### config.mk
export PLATFORM = asap7
export DESIGN_NAME = mod_arith_pipe
export DESIGN_NICKNAME = d
export VERILOG_FILES = /design/src/rtl/ntt_pkg.sv /design/src/rtl/barrett_reduce.sv /design/src/rtl/mod_arith_pipe.sv
export SDC_FILE = /design/constraint.sdc
export NUM_CORES = 2
export LEC_CHECK = 0
export BUFFER_PORTS_ARGS = -buffer_cell BUFx2_ASAP7_75t_R
export CAP_MARGIN = 20
export CORE_ASPECT_RATIO = 1.4
export CORE_MARGIN = 1
export CORE_UTILIZATION = 35
export CORNER = TC
export DETAILED_ROUTE_END_ITERATION = 16
export GPL_TIMING_DRIVEN = 0
export MAX_ROUTING_LAYER = M5
export PLACE_DENSITY = 0.54
export SYNTH_ARGS = -nofsm -noshare
export SYNTH_HDL_FRONTEND = slang
export SYNTH_HIERARCHICAL = 1
export SYNTH_MINIMUM_KEEP_SIZE = 0
export SYNTH_SLANG_ARGS = --single-unit
### constraint.sdc
# times in ps, capacitances in fF
create_clock -name clk -period 1010 [get_ports clk]
set_input_delay 101 -clock clk [delete_from_list [all_inputs] [get_ports clk]]
set_output_delay 101 -clock clk [all_outputs]
set_load 0.5 [all_outputs]
### src/rtl/ntt_pkg.sv
// Shared NTT datapath constants, opcode encoding and Barrett constant helper.
// Latency: n/a (declarations only).
// Backpressure: n/a.
package ntt_pkg;

    localparam int unsigned Q_DILITHIUM = 8380417;
    localparam int unsigned Q_KYBER     = 3329;

    typedef enum logic [1:0] {
        OP_MUL  = 2'b00,
        OP_ADD  = 2'b01,
        OP_SUB  = 2'b10,
        OP_PASS = 2'b11
    } op_e;

    // floor(2^(2w) / q); fits in w+1 bits because 2^(w-1) < q < 2^w
    function automatic longint unsigned mu_of(input longint unsigned q, input int unsigned w);
        return (64'd1 << (2 * w)) / q;
    endfunction

endpackage

### src/rtl/barrett_reduce.sv
// Barrett reduction of a 2W-bit product into [0, Q): quotient estimate, subtract, final correction.
// Latency: 3 enabled cycles (quotient, remainder, correction); result register resets to 0.
// Backpressure: all stages hold together while en is low.
module barrett_reduce #(
    parameter int unsigned      Q  = 8380417,
    parameter int unsigned      W  = $clog2(Q),
    parameter longint unsigned  MU = ntt_pkg::mu_of(Q, W)
) (
    input  logic           clk,
    input  logic           rst_n,
    input  logic           en,
    input  logic [2*W-1:0] i_p,
    input  logic           i_mul,
    output logic [W-1:0]   o_z
);

    localparam logic [W:0]   MU_W = (W + 1)'(MU);
    localparam logic [W+1:0] Q_R  = (W + 2)'(Q);
    localparam logic [W+1:0] Q2_R = (W + 2)'(2 * Q);

    logic [W:0]   w_hi;
    logic [W:0]   w_t;
    logic [W+1:0] w_tq;
    logic [W-1:0] w_red;

    logic [W:0]   r_t;
    logic [W+1:0] r_pl;
    logic [W+1:0] r_r;
    logic [W-1:0] r_z;

    assign w_hi = i_p[2*W-1:W-1];
    assign w_t  = (W + 1)'(({{(W + 1){1'b0}}, w_hi} * {{(W + 1){1'b0}}, MU_W}) >> (W + 1));

    // Only the low W+2 bits of p are needed: the true remainder is below 3Q < 2^(W+2)
    always_ff @(posedge clk) begin
        if (en) begin
            r_t  <= i_mul ? w_t : '0;
            r_pl <= i_p[W+1:0];
        end
    end

    assign w_tq = {1'b0, r_t} * Q_R;

    always_ff @(posedge clk) begin
        if (en) begin
            r_r <= r_pl - w_tq;
        end
    end

    always_comb begin
        w_red = W'(r_r);
        if (r_r >= Q2_R) begin
            w_red = W'(r_r - Q2_R);
        end else if (r_r >= Q_R) begin
            w_red = W'(r_r - Q_R);
        end
    end

    always_ff @(posedge clk or negedge rst_n) begin
        if (!rst_n) begin
            r_z <= '0;
        end else if (en) begin
            r_z <= w_red;
        end
    end

    assign o_z = r_z;

endmodule

### src/rtl/mod_arith_pipe.sv
// Pipelined z = a*b / a+b / a-b / a mod Q with a sideband tag, results in acceptance order.
// Latency: 4 advancing cycles from accept to out_valid; one op per clock at full rate.
// Backpressure: whole pipe stalls while out_valid & !out_ready; in_ready mirrors that.
module mod_arith_pipe
    import ntt_pkg::*;
#(
    parameter int unsigned       Q     = Q_DILITHIUM,
    parameter int unsigned       TAG_W = 8,
    localparam int unsigned      W     = $clog2(Q),
    localparam longint unsigned  MU    = mu_of(Q, W)
) (
    input  logic             clk,
    input  logic             rst_n,
    input  logic             in_valid,
    output logic             in_ready,
    input  logic [1:0]       in_op,
    input  logic [W-1:0]     in_a,
    input  logic [W-1:0]     in_b,
    input  logic [TAG_W-1:0] in_tag,
    output logic             out_valid,
    input  logic             out_ready,
    output logic [W-1:0]     out_z,
    output logic [TAG_W-1:0] out_tag,
    output logic             busy
);

    localparam logic [2*W-1:0] Q_P = (2 * W)'(Q);

    logic             w_adv;
    logic [2*W-1:0]   w_a;
    logic [2*W-1:0]   w_b;
    logic [2*W-1:0]   w_p;

    logic [3:0]       r_vld;
    logic [2*W-1:0]   r_p1;
    logic             r_mul1;
    logic [TAG_W-1:0] r_tag [3];
    logic [TAG_W-1:0] r_out_tag;

    assign w_adv     = !r_vld[3] || out_ready;
    assign in_ready  = w_adv;
    assign out_valid = r_vld[3];
    assign out_tag   = r_out_tag;
    assign busy      = |r_vld;

    assign w_a = {{W{1'b0}}, in_a};
    assign w_b = {{W{1'b0}}, in_b};

    // SUB adds Q so the value stays non-negative ahead of the shared reduction
    always_comb begin
        w_p = w_a;
        case (op_e'(in_op))
            OP_MUL:  w_p = w_a * w_b;
            OP_ADD:  w_p = w_a + w_b;
            OP_SUB:  w_p = w_a - w_b + Q_P;
            default: w_p = w_a;
        endcase
    end

    always_ff @(posedge clk or negedge rst_n) begin
        if (!rst_n) begin
            r_vld     <= '0;
            r_out_tag <= '0;
        end else if (w_adv) begin
            r_vld     <= {r_vld[2:0], in_valid};
            r_out_tag <= r_tag[2];
        end
    end

    always_ff @(posedge clk) begin
        if (w_adv) begin
            r_p1     <= w_p;
            r_mul1   <= (op_e'(in_op) == OP_MUL);
            r_tag[0] <= in_tag;
            r_tag[1] <= r_tag[0];
            r_tag[2] <= r_tag[1];
        end
    end

    barrett_reduce #(
        .Q  (Q),
        .W  (W),
        .MU (MU)
    ) u_reduce (
        .clk   (clk),
        .rst_n (rst_n),
        .en    (w_adv),
        .i_p   (r_p1),
        .i_mul (r_mul1),
        .o_z   (out_z)
    );

endmodule
# == Yosys cells after proc, flatten, opt, wreduce, memory -nomap -nowiden ==
# Memory sizes are Yosys's and may differ from the RTL's. A register that Yosys moved wholly into a read port is not among the register bits.
# Cells that the tools add are included.
# word_totals
register_bits,148
mem_bits_rw,24
mem_count,1
# classes
addsub,6
multipliers,3
n_lt_le_gt_ge,2
eq_ne,2
muxes,5
reduce_logical,5
# memory_table
memory,depth,width,read_ports,rd_ports_with_merged_regs,write_ports,line,rtl
r_tag,3,8,3,1,3,mod_arith_pipe.sv:37,logic [TAG_W-1:0] r_tag [3];
# ops
op,count
$pmux W46 S3,1
$mul A24 B24 Y48 const B,1
$mul A23 B23 Y46,1
$mux W23,2
$sub A23 B23 Y23 const B,2
$add A24 B24 Y25 const B,1
$ge A25 B23 Y1 const B,1
$ge A25 B24 Y1 const B,1
$mul A24 B23 Y25 const B,1
$sub A25 B25 Y25,1
$add A23 B23 Y24,1
$sub A23 B23 Y24,1
$reduce_or A4 Y1,1
$eq A2 B1 Y1 const B,1
$eq A2 B2 Y1 const B,1
$logic_not A1 Y1,2
$logic_not A2 Y1,1
$mux W1,2
$logic_or A1 B1 Y1,1

# == Longest topological paths before layout ==
# logic_depth
ltp_word,4
depth_mapped,30
depth_no_buf,27

# == Cells and area by module ==
# Netlist, hierarchy kept.
# modules_own_cells
module,instances,cells_each,area_each_um2,seq_area_each_um2
mod_arith_pipe,1,3227,347.558,25.253
barrett_reduce,1,1417,178.707,30.297

# == Worst setup path before layout ==
# Ideal clock, no wire load.
# synth_timing
path_kind,in2reg
startpoint,input port in_a[0]
endpoint,register r_p1[43]
setup_ps,6.4
arrival_time_ps,1043.9
required_time_ps,1003.6
path_slack_ps,-40.3
path_stages,28
path_cell_list,BUFx2 -> BUFx2 -> BUFx2 -> BUFx2 -> AND2x2 -> FAx1 -> INVx1 -> AND2x2 -> FAx1 -> INVx1 -> AND3x1 -> FAx1 -> INVx1 -> FAx1 -> INVx1 -> FAx1 -> OA211x2 -> OR5x1 -> OA21x2 -> OA21x2 -> OA21x2 -> OA31x2 -> OAI21x1 -> INVx1 -> OA211x2 -> XNOR2x2 -> AND2x2 -> OR3x2
# synth_via
elab_chain_len,3
elab_cells_between_ends,4
classes_between,add/sub (2); mul (1); mux (1)
# synth_lines
item,line,rtl
start: declaration,mod_arith_pipe.sv:17,"input logic [W-1:0] in_a,"
"parallel branches: the longest is 2 deep, another holds $mul A23 B23 Y46",n/a,
$pmux W46 S3 *,mod_arith_pipe.sv:52,case (op_e'(in_op))
end signal: assignment,mod_arith_pipe.sv:72,r_p1 <= w_p;
end: declaration,mod_arith_pipe.sv:35,logic [2*W-1:0] r_p1;
# Mark *: on every way between the ends.
# A chain may end at the register's enable or synchronous reset.

# == Worst setup path in the final report ==
# layout_timing
startpoint,input port in_a[3]
endpoint,register r_p1[42]
# The elaborated chain is that of the path after synthesis.

==> flow_summary.json <==
{
  "status": "complete, no violations",
  "synth-seq-cells": 180,
  "post-route-period-util_pct": 98.57,
  "io_pins": 94,
  "grt_max_degree": 36,
  "m2_usage_pct": 20.71,
  "coreArea_um2": 1493,
  "wire_per_inst_um": 2.684,
  "fp.dieW_um": 34.77,
  "layout_common_cells": "INVx1, AND2x2, FAx1",
  "critical_path_class": "in -> reg",
  "clk_pin_slew_worst_paths_ps": 18,
  "relSlewSlack_pct": 48.29,
  "numPlacedInstances": 5178,
  "via_per_inst": 7.094,
  "use_m3_pct": 24.82,
  "max_freq_mhz": 1004,
  "synthesis.area_um2": 526.3,
  "fp.dieH_um": 47.88,
  "fin_cells": 5258,
  "cp.arrival_ps": 1045,
  "layout-drive-gt1-share_pct": 42.50,
  "root_buffer": "BUFx16f",
  "cts_tree": "done",
  "io_buffers": 78,
  "die_area_um2": 1665,
  "grt-ovfl-total": 0,
  "finalSetupViolations": 0,
  "syn_avg_cell_area_um2": 0.1133,
  "antenna_left": 0,
  "synth_top_flop_cell": "DFFHQNx1",
  "antennaDiodeCount": 0,
  "wl_um": 14110,
  "insertion_delay_ps": 81,
  "worst_slew_pin_slew_ps": 165.5,
  "critical_path.max_stage_delay_ps": 79,
  "endpoint_kind": "flip-flop",
  "rows": 169,
  "grt_pass1_wl_um": 20930,
  "path_common_cell": "FAx1",
  "finalHoldViolCount": 0,
  "startpoint_type": "primary input",
  "dpl.hpwl_um": 12380,
  "busiest_layer": "M3",
  "m4_usage_pct": 1.268,
  "async_flop_share_pct": 19.44,
  "fillers": 7734,
  "area_delta_synth_final_pct": 7.630,
  "hold_path.class": "in -> reg",
  "ys_warn_count": 33,
  "grt_util_all_layers_pct": 13.27,
  "cts_buffers": 17,
  "final_common_cell": "INVx1",
  "drc": 0,
  "cp_max_fo": 26,
  "max_cap_violations": 0,
  "gp_congestion": 0.7193,
  "syn_inst": 4644,
  "dr.pass1.iters": 5,
  "drt_iter0_drc": 838,
  "hold_buffers": 0,
  "synth_cell_types": 57,
  "skew_ps": 22.23,
  "synth_seq_area_share_pct": 10.56,
  "critical_path_required_ps": 1060,
  "grt_pass1_vias": 35289,
  "initial_core_util_pct": 35.24,
  "crit_path_top_delay_cell": "FAx1",
  "vias": 37298,
  "clockBufferDepth": 2,
  "final_max_slew_viol_count": 0,
  "clock_sinks": 180,
  "period_needed_ps": 995.6,
  "finalNetCount": 5401,
  "cts_max_level": 4
}
-- timing repair --
item                                    4_1_cts  5_1_grt
pin swaps                                    45       74
hold endpoints to repair                      0        0
endpoints found under the setup margin       25       14
setup buffers                                50       38
resized for setup                            39      111
-- per-stage QoR --
stage | hold slack, ps | setup TNS, ps | util [%] | instance area (µm²) | setup WS [ps]
after detailed placement | 51.57 | -3664 | 36.62 | 546.8 | -176.8
final | 37.35 | 0 | 37.93 | 566.4 | 14.44
after global routing | 36.49 | -6.834 | 37.93 | 566.4 | -3.049
after global placement | 51.42 | -3508 | 36.62 | 546.8 | -173.5
after CTS | 33.34 | 0 | 37.56 | 560.8 | 0.3539
after floorplan | 50.67 | 0 | - | 528.8 | 0.1483
-- path summary, 6_finish.rpt --
kind / start / endpoint / slack [ps] / cells past startpoint
min reg2reg: r_tag[1][4] / r_tag[2][4] / 41 / 1
max in group asynchronous: rst_n / u_reduce/o_z[17] / 927 / 1
min: in_tag[3] / r_tag[0][3] / 37 / 2
max reg2reg: u_reduce/r_t[7] / u_reduce/r_r[24] / 128 / 20
min in group asynchronous: rst_n / u_reduce/o_z[4] / 42 / 1
max: in_a[3] / r_p1[42] / 14 / 26
-- metal layers --
metal	wire length, µm	up-vias
M1	-	13537
M2	4785	22018
M3	8132	1600
M4	843	143
M5	350	0
M6	0	0
M7	0	-
-- cells by family (layout without fill, tap and decap cells) --
group | after synthesis | in the layout | share of synthesized area (%)
compound gates | 701 | 701 | 15.30
xor+xnor | 522 | 522 | 15.94
fa+ha+maj | 613 | 613 | 22.47
buf+inv | 1214 | 1372 | 11.58
flops | 180 | 180 | 10.56
other cells | 2 | 35 | 0.01662
simple gates | 1412 | 1412 | 24.13
-- synth_stat cells, drive strengths merged, types with 8 or more instances --
cell type,number,area (µm²)
AO211,10,2.333
DFFHQN,145,42.28
OA21,142,14.49
BUF,232,17.82
OAI22,12,1.750
OA31,11,2.406
OA211,72,8.398
AND2,652,57.10
OR5,8,0.9331
NAND2,223,19.51
AOI21,54,6.299
OR4,18,1.837
NOR2,132,11.55
XNOR2,338,54.34
AO21,220,19.38
AO22,30,3.951
XOR2,184,29.55
FA,519,105.9
AOI22,11,1.604
MAJ,94,12.33
AND3,106,9.404
OAI21,35,4.082
NOR3,9,1.443
OR3,97,8.573
AND4,53,5.511
OR2,98,8.573
AND5,8,1.283
DFFASRHQN,35,13.27
AO221,41,6.007
AO32,25,2.931
OA22,11,1.604
AOI211,8,1.400
NAND3,8,1.283
INV,982,43.11
-- state kept, by name (all words and copies together), names as in the netlist --
signal,flops
r_p1,46
u_reduce/r_pl,25
u_reduce/r_r,25
r_tag,24
u_reduce/r_t,24
u_reduce/o_z,23
out_tag,8
r_vld,4
r_mul1,1
-- area by class of cell --
cell class | count | area (µm²) | area share, %
tie cells | 35 | 1.531 | 0.2703
clock inverters | 15 | 3.703 | 0.6538
multi-input cells | 3248 | 410.5 | 72.47
repair buffers | 166 | 13.84 | 2.443
plain buffers | 192 | 18.55 | 3.274
well taps | 423 | 12.33 | 2.178
inverters | 982 | 43.13 | 7.614
clock buffers | 17 | 7.319 | 1.292
flip-flops and latches | 180 | 55.55 | 9.807
-- worst max-delay path, delay by kind of cell --
kind	cells	cell delay, ps
AOI/OAI and AO/OA	6	199
buffers and inverters	5	136
and+or+nand+nor	5	134
adders and majority gates	6	327
xor gates and xnor gates	4	124
Power is not shown: default switching activity piles up to over one toggle a cycle in this logic, so the estimate is an artifact.
